File: config.mk
export PLATFORM = asap7
export DESIGN_NAME = bcp_dispatcher
export DESIGN_NICKNAME = d
export VERILOG_FILES = /design/src/rtl/bcp_dispatcher.sv
export SDC_FILE = /design/constraint.sdc
export NUM_CORES = 1
export LEC_CHECK = 0
export BUFFER_PORTS_ARGS = -buffer_cell BUFx4_ASAP7_75t_R
export CORE_MARGIN = 1
export CORE_UTILIZATION = 30
export CORNER = TC
export CTS_CLUSTER_DIAMETER = 40
export CTS_CLUSTER_SIZE = 24
export DETAILED_ROUTE_END_ITERATION = 16
export PLACE_DENSITY_LB_ADDON = 0.2
export REMOVE_ABC_BUFFERS = 1
export SYNTH_ARGS = -nofsm -noshare
export SYNTH_HDL_FRONTEND = slang
export SYNTH_SLANG_ARGS = --single-unit
File: constraint.sdc
# times in ps, capacitances in fF
create_clock -name clock -period 330 [get_ports clock]
set_input_delay 33 -clock clock [delete_from_list [all_inputs] [get_ports clock]]
set_output_delay 33 -clock clock [all_outputs]
set_load 10 [all_outputs]
File: src/rtl/bcp_dispatcher.sv
// bcp_dispatcher: walks one variable's clause-table range into the BCP pipeline,
// keeping at most PIPE_DEPTH clauses in flight, and merges the returned conflict flags.
module bcp_dispatcher #(
    parameter int PIPE_DEPTH        = 4,
    parameter int OUT_BITS          = 4,
    parameter int MAX_VARS_BITS     = 8,
    parameter int CLAUSE_TABLE_BITS = 8
) (
    input  logic                         clock,
    input  logic                         reset,
    input  logic                         bcp_en,
    input  logic [MAX_VARS_BITS-1:0]     var_in,
    input  logic                         abort,
    output logic                         read_var_start_end,
    output logic [MAX_VARS_BITS-1:0]     var_in_vse,
    input  logic [CLAUSE_TABLE_BITS-1:0] start_clause,
    input  logic [CLAUSE_TABLE_BITS-1:0] end_clause,
    output logic                         issue_valid,
    output logic [CLAUSE_TABLE_BITS-1:0] issue_idx,
    input  logic                         issue_ready,
    input  logic                         res_valid,
    input  logic                         res_conflict,
    output logic                         bcp_busy,
    output logic                         conflict,
    output logic                         done
);

    localparam logic [2:0] S_IDLE   = 3'd0;
    localparam logic [2:0] S_LOOKUP = 3'd1;
    localparam logic [2:0] S_ISSUE  = 3'd2;
    localparam logic [2:0] S_DRAIN  = 3'd3;
    localparam logic [2:0] S_DONE   = 3'd4;

    localparam logic [OUT_BITS-1:0]          DEPTH   = OUT_BITS'(PIPE_DEPTH);
    localparam logic [OUT_BITS-1:0]          OUT_ONE = OUT_BITS'(1);
    localparam logic [CLAUSE_TABLE_BITS-1:0] IDX_ONE = CLAUSE_TABLE_BITS'(1);

    logic [2:0]                   state;
    logic [2:0]                   state_next;
    logic [CLAUSE_TABLE_BITS-1:0] cur;
    logic [CLAUSE_TABLE_BITS-1:0] end_idx;
    logic [MAX_VARS_BITS-1:0]     var_q;
    logic [OUT_BITS-1:0]          outstanding;
    logic                         conflict_q;
    logic                         can_issue;
    logic                         handshake;
    logic                         retire;
    logic                         in_run;

    // The issue gate looks only at registered state: no same-cycle credit from a retiring result.
    assign can_issue = (state == S_ISSUE) && (outstanding < DEPTH) && !conflict_q;
    assign handshake = can_issue && issue_ready;
    assign retire    = res_valid && (outstanding != '0);
    assign in_run    = (state == S_LOOKUP) || (state == S_ISSUE) || (state == S_DRAIN);

    always_comb begin
        state_next = state;
        case (state)
            S_IDLE:   if (bcp_en) state_next = S_LOOKUP;
            S_LOOKUP: state_next = (start_clause >= end_clause) ? S_DONE : S_ISSUE;
            S_ISSUE:  if (conflict_q || (handshake && ((cur + IDX_ONE) == end_idx)))
                          state_next = S_DRAIN;
            S_DRAIN:  if ((outstanding == '0) && !res_valid) state_next = S_DONE;
            S_DONE:   state_next = S_IDLE;
            default:  state_next = S_IDLE;
        endcase
        if (abort) state_next = S_IDLE;
    end

    always_ff @(posedge clock) begin
        if (reset) begin
            state       <= S_IDLE;
            cur         <= '0;
            end_idx     <= '0;
            var_q       <= '0;
            outstanding <= '0;
            conflict_q  <= 1'b0;
        end else begin
            state <= state_next;
            if (abort) begin
                outstanding <= '0;
                conflict_q  <= 1'b0;
            end else begin
                if (handshake && !retire)
                    outstanding <= outstanding + OUT_ONE;
                else if (!handshake && retire)
                    outstanding <= outstanding - OUT_ONE;
                if (in_run && res_valid && res_conflict)
                    conflict_q <= 1'b1;
                if (state == S_LOOKUP) begin
                    cur     <= start_clause;
                    end_idx <= end_clause;
                end
                if (handshake)
                    cur <= cur + IDX_ONE;
                // A new run starts clean; this overrides anything a stray result did above.
                if ((state == S_IDLE) && bcp_en) begin
                    var_q       <= var_in;
                    conflict_q  <= 1'b0;
                    outstanding <= '0;
                end
            end
        end
    end

    assign read_var_start_end = (state == S_LOOKUP) && !reset;
    assign var_in_vse         = var_q;
    assign issue_valid        = can_issue && !reset;
    assign issue_idx          = cur;
    assign bcp_busy           = (state != S_IDLE) && !reset;
    assign conflict           = conflict_q && !reset;
    assign done               = (state == S_DONE) && !reset && !abort;

endmodule

==> results of run 1 <==
what timing repair did:
item / 4_1_cts / 5_1_grt
hold buffers: 0 / 0
setup buffers: 0 / 5
setup endpoints to repair: 0 / 1
critical path: cells and delay by family, from the launching register on:
family	cells	cell delay (ps)
and+or+nand+nor	3	141
DFF	1	61
AOI/OAI and AO/OA	2	51
xor gates and xnor gates	1	32
buffers and inverters	1	25
flip-flops by register name (all words and copies together), names as in the netlist:
name,flops
issue_idx,8
end_idx,8
state,3
var_in_vse,8
conflict_q,1
outstanding,4
power by group:
group / internal [mW] / leakage, nW / switching (mW)
registers: 0.124 / 7.10 / 0.00489
logic: 0.0459 / 31.1 / 0.0490
clock network: 0.0265 / 0.614 / 0.0379
total: 0.196 / 38.8 / 0.0918
layout make-up:
type,count,area share [%]
clock buffers,7,1.54
inverters,39,4.39
multi-input cells,160,45.4
flip-flops and latches,32,24.0
well taps,72,5.41
repair buffers,76,19.2
cells in the final DEF, fill, tap and decap left out, types with 2 or more instances in the layout:
| cell type | n |
|---|---|
| BUFx2 | 5 |
| AO21x1 | 12 |
| AND2x2 | 10 |
| OR5x1 | 2 |
| AND4x1 | 6 |
| BUFx4 | 51 |
| OA22x2 | 2 |
| AND3x1 | 10 |
| DFFHQNx1 | 32 |
| XOR2x2 | 4 |
| OR4x1 | 3 |
| INVx1 | 39 |
| OR3x1 | 8 |
| BUFx4f | 2 |
| OA222x2 | 2 |
| OR2x2 | 5 |
| BUFx3 | 24 |
| NAND2x1 | 24 |
| AO221x1 | 2 |
| XNOR2x2 | 8 |
| AOI211x1 | 2 |
| NOR2x1 | 10 |
| OA211x2 | 24 |
| AOI21x1 | 3 |
| OAI21x1 | 4 |
| AO22x1 | 3 |
| OA21x2 | 9 |
stage by stage:
| stage | setup TNS, ps | total power, mW |
|---|---|---|
| 2_1_floorplan | -157 | 0.197 |
| 3_3_place_gp | 0 | 0.227 |
| 3_5_place_dp | 0 | 0.227 |
| 4_1_cts | 0 | 0.289 |
| 5_1_grt | -1.99 | 0.298 |
| 6_report | 0 | 0.288 |
how the worst max path moves through the flow:
stage,start,to,slack [ps],depth (start not counted)
after floorplan,state[1],state[2],-40,7
after global placement,issue_idx[3],state[2],3,7
after detailed placement,issue_idx[4],state[2],1,7
after CTS,issue_idx[4],state[2],0.3,7
after global routing,issue_idx[1],state[2],-2,7
final,issue_idx[0],state[2],5,7
cells by family after synthesis:
group                      share of synthesized area (%)
and+or+nand+nor                                     24.5
xor gates and xnor gates                            7.05
adders and majority gates                           1.13
AOI/OAI and AO/OA                                   26.5
buffers and inverters                               9.45
DFF                                                 31.3
layer usage:
metal | vias to the layer above | wire length, µm | GRT usage (%)
M3 | 139 | 296 | 11.2
M1 | 973 | - | -
M6 | 0 | 0 | 0
M5 | 0 | 19 | 1.40
M7 | - | 0 | 0
M4 | 22 | 71 | 2.47
M2 | 1213 | 275 | 13.5
==> impl_results.md, run 1 <==
* Crit path arrival time at 362 ps
* Pre-CTS setup slack at 1.24 ps
* Vias per inst at 6.08
* # resized after CTS at 0
* Top_reg_cell synth: DFFHQNx1
* Crit Path Max Fanout at 7
* Worst reg-to-reg path cell count at 7
* Critical Path Sink Type: flop
* Layout Cell Area excl Fill at 38.8 µm²
* Placed Area at 37.8 µm²
* Final non-filler cell total at 386
* Layout Area Growth over Synthesis at 30.3%
* Critical Path, Cell by Cell: BUFx6f, OR4x1, XNOR2x2, OA222x2, OR5x1, AOI21x1, AND5x2
* Area of the multi-input gates at 17.6 µm²
* Largest stage delay, worst path at 61 ps
* IO Port Bufs at 51
* Core Rows at 36
* DP HPWL at 518 µm
* Outcome: complete, no violations
* Worst R2R Start: issue_idx[0]
* Post-DRT Antenna Nets at 0
* Synth top cells by count: INVx1, DFFHQNx1, NAND2x1, OA211x2
* Global-route wire length before repair at 1.04 mm
* Core area at 96.6 µm²
* Slew margin rel. at 59.6%
* Die Wd at 12.0 µm
* Synth Area per Inst at 0.122 µm²
* Final count of negative-setup-slack endpoints at 0
* # diodes at 0
* Root Driver: BUFx2
* Netlist cell types at 33
* Pwr Density at 7410 nW/µm²
* Most numerous cell in the Yosys netlist: INVx1
* Gpl congestion at 0.522
* CTS buffer count at 5
* Vias in the first global route at 2194
* Unrepaired setup endpoints after global routing: true
* Post-Syn Instances at 245
* Worst-Margin Slew at 129 ps
* MaxCap Viol Count at 0
* Vert. Die Dim at 12.0 µm
* Finished Core Util at 40.2%
* GR Overflow Total at 0
* Routed vias at 2347
* I/O Pins at 52
* YS warnings at 1
* Clock Pin Slew Worst Setup and Hold Paths at 31 ps
* Worst Setup Path Type: flop to flop
* Clock latency on the worst-skew pair at 51 ps
* Post-synthesis register bit count at 32
* Slowest cell on the critical path: DFFHQNx1
* HP Start: reset
* Reg2Reg Setup Slack at 5 ps
* Clock skew at 4.33 ps
* Worst Hold Path EP: issue_idx[2]
* TritonCTS clock tree: done
* Final setup margin at 5.45 ps
* Hold Path Class: input pin to flop
* Area share of the largest cell type after synthesis at 31.3%
* CP startpoint kind: flop
* Worst Hold Depth at 2
* Maximum vdd drop at 2.02 mV
* Synth top area cells: DFFHQNx1, OA211x2, NAND2x1, INVx1, XNOR2x2
* Post-synthesis async set-or-reset flop share at 0%
* Max Clk Rate at 3080 MHz
* Final wirelength at 663 µm
* Fin crit share at 98.3%
* R2r endpoint: state[2]
* Sequential area share after synthesis at 31.3%
* Largest net degree at the start of global routing at 18
* Starting density of the core at 30.8%
* Drt first pass iters at 4
* Fin. Hold Viols at 0
* Placed Cells incl. Taps at 374
* Worst-case hold slack at 5.05 ps
* Share of cells above drive strength 1 at 48.4%
* Biggest area consumer among synthesized cells: DFFHQNx1
* Drc violations at 0
* Max clock buf depth at 2
* # fillers at 523
* Worst EP required at 368 ps
* Die Area at 143 µm²
* Final layout net count at 346
* Per-cell routed wire length at 1.72 µm
* Clock sinks at 32
* Gr usage total at 5.84%
* Max Slew Vio Count at 0
* Min cycle time layout at 325 ps
* Reg area at 9.33 µm²
* Drt first-iter violations at 67
* Cell leakage power at 38.8 nW
* Htree depth at 2
* Synth Cell Area at 29.8 µm²
(Power assumes the default switching activity.)
==> inputs of run 2 (changes only) <==
Settings changed: PLACE_DENSITY set to 0.5, PLACE_DENSITY_LB_ADDON 0.2 to not set.
==> impl_results.md, run 2 (same netlist as run 1, synthesis figures left out) <==
* Per-cell routed wire length at 1.75 µm (was 1.72 µm)
* Worst EP required at 371 ps (was 368 ps)
* Clock Pin Slew Worst Setup and Hold Paths at 32 ps (was 31 ps)
* Cell leakage power at 38.3 nW (was 38.8 nW)
* Placed Area at 37.6 µm² (was 37.8 µm²)
* Layout Cell Area excl Fill at 38.7 µm² (was 38.8 µm²)
* Clock sinks at 32 (unchanged)
* Max Clk Rate at 3110 MHz (was 3080 MHz)
* Crit Path Max Fanout at 3 (was 7)
* Drt first pass iters at 4 (unchanged)
* Share of cells above drive strength 1 at 47.7% (was 48.4%)
* CP startpoint kind: flop (unchanged)
* Outcome: complete, no violations (unchanged)
* Worst-case hold slack at 3.12 ps (was 5.05 ps)
* DP HPWL at 528 µm (was 518 µm)
* Worst Setup Path Type: flop to flop (unchanged)
* Global-route wire length before repair at 1.05 mm (was 1.04 mm)
* Routed vias at 2264 (was 2347)
* Gpl congestion at 0.518 (was 0.522)
* Die Area at 143 µm² (unchanged)
* Critical Path Sink Type: flop (unchanged)
* Min cycle time layout at 321 ps (was 325 ps)
* TritonCTS clock tree: done (unchanged)
* Final count of negative-setup-slack endpoints at 0 (unchanged)
* Wire length on M4 at 50 µm (was 71 µm)
* IO Port Bufs at 51 (unchanged)
* DRT M2 WL at 307 µm (was 275 µm)
* GR Overflow Total at 0 (unchanged)
* Starting density of the core at 30.8% (unchanged)
* Most frequent cells in the layout: BUFx4, INVx1, DFFHQNx1 (unchanged)
* Most common cell after layout, fill and taps aside: BUFx4 (unchanged)
* Die Wd at 12.0 µm (unchanged)
* Fin. Hold Viols at 0 (unchanged)
* Core Rows at 36 (unchanged)
* Slew margin rel. at 59.2% (was 59.6%)
* M3 WL at 292 µm (was 296 µm)
* Fin crit share at 97.4% (was 98.3%)
* Worst-Margin Slew at 131 ps (was 129 ps)
* Drt first-iter violations at 77 (was 67)
* Pre-CTS setup slack at 1.63 ps (was 1.24 ps)
* MaxCap Viol Count at 0 (unchanged)
* Clock latency on the worst-skew pair at 53 ps (was 51 ps)
* Max Slew Vio Count at 0 (unchanged)
* Final setup margin at 8.74 ps (was 5.45 ps)
* Largest net degree at the start of global routing at 18 (unchanged)
* I/O Pins at 52 (unchanged)
* Setup_tns at 0 ps (unchanged)
* Worst reg-to-reg path cell count at 7 (unchanged)
* Final non-filler cell total at 382 (was 386)
* Post-DRT Antenna Nets at 0 (unchanged)
* Post-route total power at 0.309 mW (was 0.288 mW)
* Pwr Density at 7980 nW/µm² (was 7410 nW/µm²)
* Root Driver: BUFx2 (unchanged)
* Worst Hold Depth at 2 (unchanged)
* Unrepaired setup endpoints after global routing: false (was true)
* Vias in the first global route at 2198 (was 2194)
* Core area at 96.6 µm² (unchanged)
* Finished Core Util at 40.0% (was 40.2%)
* Clock skew at 4.65 ps (was 4.33 ps)
* Crit path arrival time at 362 ps (about the same)
* Gr usage total at 5.90% (was 5.84%)
* Hold Path Class: input pin to flop (unchanged)
* Htree depth at 2 (unchanged)
* Layout Area Growth over Synthesis at 29.8% (was 30.3%)
* Maximum vdd drop at 2.17 mV (was 2.02 mV)
* Reg2Reg Setup Slack at 9 ps (was 5 ps)
* Final wirelength at 668 µm (was 663 µm)
* Drc violations at 0 (unchanged)
* Vert. Die Dim at 12.0 µm (unchanged)
* Max clock buf depth at 2 (unchanged)
* Vias per inst at 5.93 (was 6.08)
* Placed Cells incl. Taps at 372 (was 374)
* CTS buffer count at 5 (unchanged)
* Final layout net count at 341 (was 346)
* # diodes at 0 (unchanged)
## run 2: final timing paths
check	from	to
max	issue_idx[1]	state[2]
min	reset	issue_idx[2]
max reg2reg	issue_idx[1]	state[2]
min reg2reg	conflict_q	conflict_q
## run 2: final cells by class
cell class / instances / area [µm²]
clock buffer: 7 / 0.773
clock inverter: 1 / 0.102
fill: 501 / 57.9
inverter: 39 / 1.71
multi-input combinational: 160 / 17.6
sequential: 32 / 9.33
tap: 72 / 2.10
timing repair buffer: 71 / 7.01
## run 2: report_power, final
| part | switching (mW) | internal, mW |
|---|---|---|
| clock | 0.0439 | 0.0426 |
| combinational | 0.0488 | 0.0450 |
| sequential | 0.00482 | 0.124 |
## run 2: routing by layer
metal / vias to the layer above / GRT usage [%] / part of all wire [%]
M7: - / 0 / 0
M6: 0 / 0 / 0
M5: 0 / 1.40 / 2.7
M4: 24 / 2.21 / 7.5
M3: 96 / 11.0 / 44
M2: 1179 / 14.4 / 46
M1: 965 / - / -
## run 2: timing repair
item	in CTS	in global routing
gates resized for setup	0	0
setup endpoints to repair	0	1
setup buffers	0	2
hold buffers	0	0
hold endpoints to repair	0	0
## run 2: critical path, cell delays in order (launching register included)
cell	delay [ps]
DFFHQNx1	58
OR5x1	53
OR2x2	31
XNOR2x1	22
OR4x1	35
OR5x1	52
AOI21x1	20
AND5x2	38
==> inputs of run 3 (changes only) <==
Settings changed: MAX_ROUTING_LAYER set to M5.
==> impl_results.md, run 3 (same netlist as run 1, synthesis figures left out) <==
* Hold Buf Count CTS at 0 (unchanged)
* GR Layer Usage M3 at 11.5% (was 11.0%)
* IO Port Bufs at 51 (unchanged)
* Reg area at 9.33 µm² (unchanged)
* Worst-Margin Slew at 129 ps (was 131 ps)
* HP Start: reset (unchanged)
* GR Layer Usage M2 at 14.8% (was 14.4%)
* # diodes at 0 (unchanged)
* Clock sinks at 32 (unchanged)
* Largest stage delay, worst path at 58 ps (about the same)
* Final non-filler cell total at 383 (was 382)
* Most used cell, CP: OR5x1 (unchanged)
* Layout Area Growth over Synthesis at 30.1% (was 29.8%)
* Grt peak-use layer: M2 (unchanged)
* Pwr Density at 7970 nW/µm² (was 7980 nW/µm²)
* Final layout net count at 342 (was 341)
* Post-CTS Setup Inserts at 0 (unchanged)
* Clock Pin Slew Worst Setup and Hold Paths at 33 ps (was 32 ps)
* Final wirelength at 674 µm (was 668 µm)
* Routed vias at 2229 (was 2264)
* Min cycle time layout at 321 ps (about the same)
* Drc violations at 0 (unchanged)
* Worst Setup Path Type: flop to flop (unchanged)
* Grt M4 use at 2.07% (was 2.21%)
* Reg2Reg Setup Slack at 9 ps (about the same)
* Worst EP required at 372 ps (was 371 ps)
* Fin crit share at 97.3% (was 97.4%)
* Drt first-iter violations at 48 (was 77)
* Critical Path Sink Type: flop (unchanged)
* Worst Hold Depth at 2 (unchanged)
* Hold Path Class: input pin to flop (unchanged)
* Share of cells above drive strength 1 at 47.9% (was 47.7%)
* Largest net degree at the start of global routing at 18 (unchanged)
* Crit Path Max Fanout at 3 (unchanged)
* Per-cell routed wire length at 1.76 µm (was 1.75 µm)
* Worst reg-to-reg path cell count at 7 (unchanged)
* Post-route total power at 0.309 mW (about the same)
* Finished Core Util at 40.1% (was 40.0%)
* Critical path buffers and inverters at 0 (unchanged)
* Drt first pass iters at 3 (was 4)
* Most common cell after layout, fill and taps aside: BUFx4 (unchanged)
* I/O Pins at 52 (unchanged)
* Global-route wire length before repair at 1.08 mm (was 1.05 mm)
* Clock skew at 5.12 ps (was 4.65 ps)
* Gr usage total at 7.93% (was 5.90%)
* # resized after CTS at 0 (unchanged)
* Vias in the first global route at 2245 (was 2198)
* Critical Path, Cell by Cell: OR5x1, OR2x2, XNOR2x1, OR4x1, OR5x1, AOI21x1, AND5x2 (unchanged)
* Delay-heaviest family, CP: simple AND/OR/NAND/NOR gates (unchanged)
* CP Depth at 7 (unchanged)
* Final count of negative-setup-slack endpoints at 0 (unchanged)
* Worst Hold Path EP: issue_idx[2] (unchanged)
* Unrepaired setup endpoints after global routing: false (unchanged)
* Worst Setup SP: issue_idx[1] (unchanged)
* GR Overflow Total at 0 (unchanged)
* Clock latency on the worst-skew pair at 54 ps (was 53 ps)
* CTS buffer count at 5 (unchanged)
* Area of the multi-input gates at 17.6 µm² (unchanged)
* Post-DRT Antenna Nets at 0 (unchanged)
* Max clock buf depth at 2 (unchanged)
* Gpl congestion at 0.544 (was 0.518)
* Slew margin rel. at 59.6% (was 59.2%)
* DP HPWL at 531 µm (was 528 µm)
* Die Wd at 12.0 µm (unchanged)
* Max Slew Vio Count at 0 (unchanged)
* MaxCap Viol Count at 0 (unchanged)
* Worst-case hold slack at 2.66 ps (was 3.12 ps)
* TritonCTS clock tree: done (unchanged)
* Die Area at 143 µm² (unchanged)
* Core Rows at 36 (unchanged)
* Maximum vdd drop at 2.11 mV (was 2.17 mV)
* Crit path arrival time at 363 ps (was 362 ps)
* Most frequent cells in the layout: BUFx4, INVx1, DFFHQNx1 (unchanged)
* Vias per inst at 5.82 (was 5.93)
* Htree depth at 2 (unchanged)
* Cell leakage power at 38.5 nW (was 38.3 nW)
* Core area at 96.6 µm² (unchanged)
* Starting density of the core at 30.8% (unchanged)
* Root Driver: BUFx2 (unchanged)
* R2r endpoint: state[2] (unchanged)
* Worst R2R Start: issue_idx[1] (unchanged)
* Fin. Hold Viols at 0 (unchanged)
* Vert. Die Dim at 12.0 µm (unchanged)
* Max Clk Rate at 3110 MHz (about the same)
* Placed Cells incl. Taps at 372 (unchanged)
* Outcome: complete, no violations (unchanged)
* CP startpoint kind: flop (unchanged)
* # fillers at 511 (was 501)
* Slowest cell on the critical path: DFFHQNx1 (unchanged)
## run 3: cell count changes in the layout (fill, tap and decap cells not counted), sizes merged
cell,change
BUF,+1
## run 3: final cells by class
| cell class | count | area share (%) |
|---|---|---|
| multi-input combinational | 160 | 45.5 |
| clock inverter | 1 | 0.263 |
| sequential | 32 | 24.1 |
| timing repair buffer | 72 | 18.3 |
| inverter | 39 | 4.40 |
| tap | 72 | 5.42 |
| clock buffer | 7 | 1.99 |
## run 3: power breakdown
group	total, mW	internal (mW)	switching, mW	leakage, nW
combinational	0.0938	0.0450	0.0488	30.4
sequential	0.128	0.124	0.00478	7.10
clock	0.0869	0.0426	0.0442	1.08
## run 3: worst reg2reg max path, stage delays in order (launching register included)
cell and delay [ps]:
DFFHQNx1 58, OR5x1 53, OR2x2 31, XNOR2x1 22, OR4x1 35, OR5x1 52, AOI21x1 20, AND5x2 39
## run 3: worst max-delay path by stage
stage                          end
final                     state[2]
after global routing      state[2]
after CTS                 state[2]
after detailed placement  state[2]
after global placement    state[2]
after floorplan           state[2]
## run 3: stage by stage
stage,TNS [ps],cell area [µm²],setup slack (ps)
floorplan,-157,28.7,-40.0
global placement,0,37.6,3.55
detailed placement,0,37.6,1.86
CTS,0,38.5,1.37
global route,0,38.8,1.17
finish,0,38.8,8.94
## run 3: routing by layer
metal	wire [µm]	share of wire, %
M2	314	47
M3	300	45
M4	40	5.9
M5	18	2.7
M6	0	0
M7	0	0
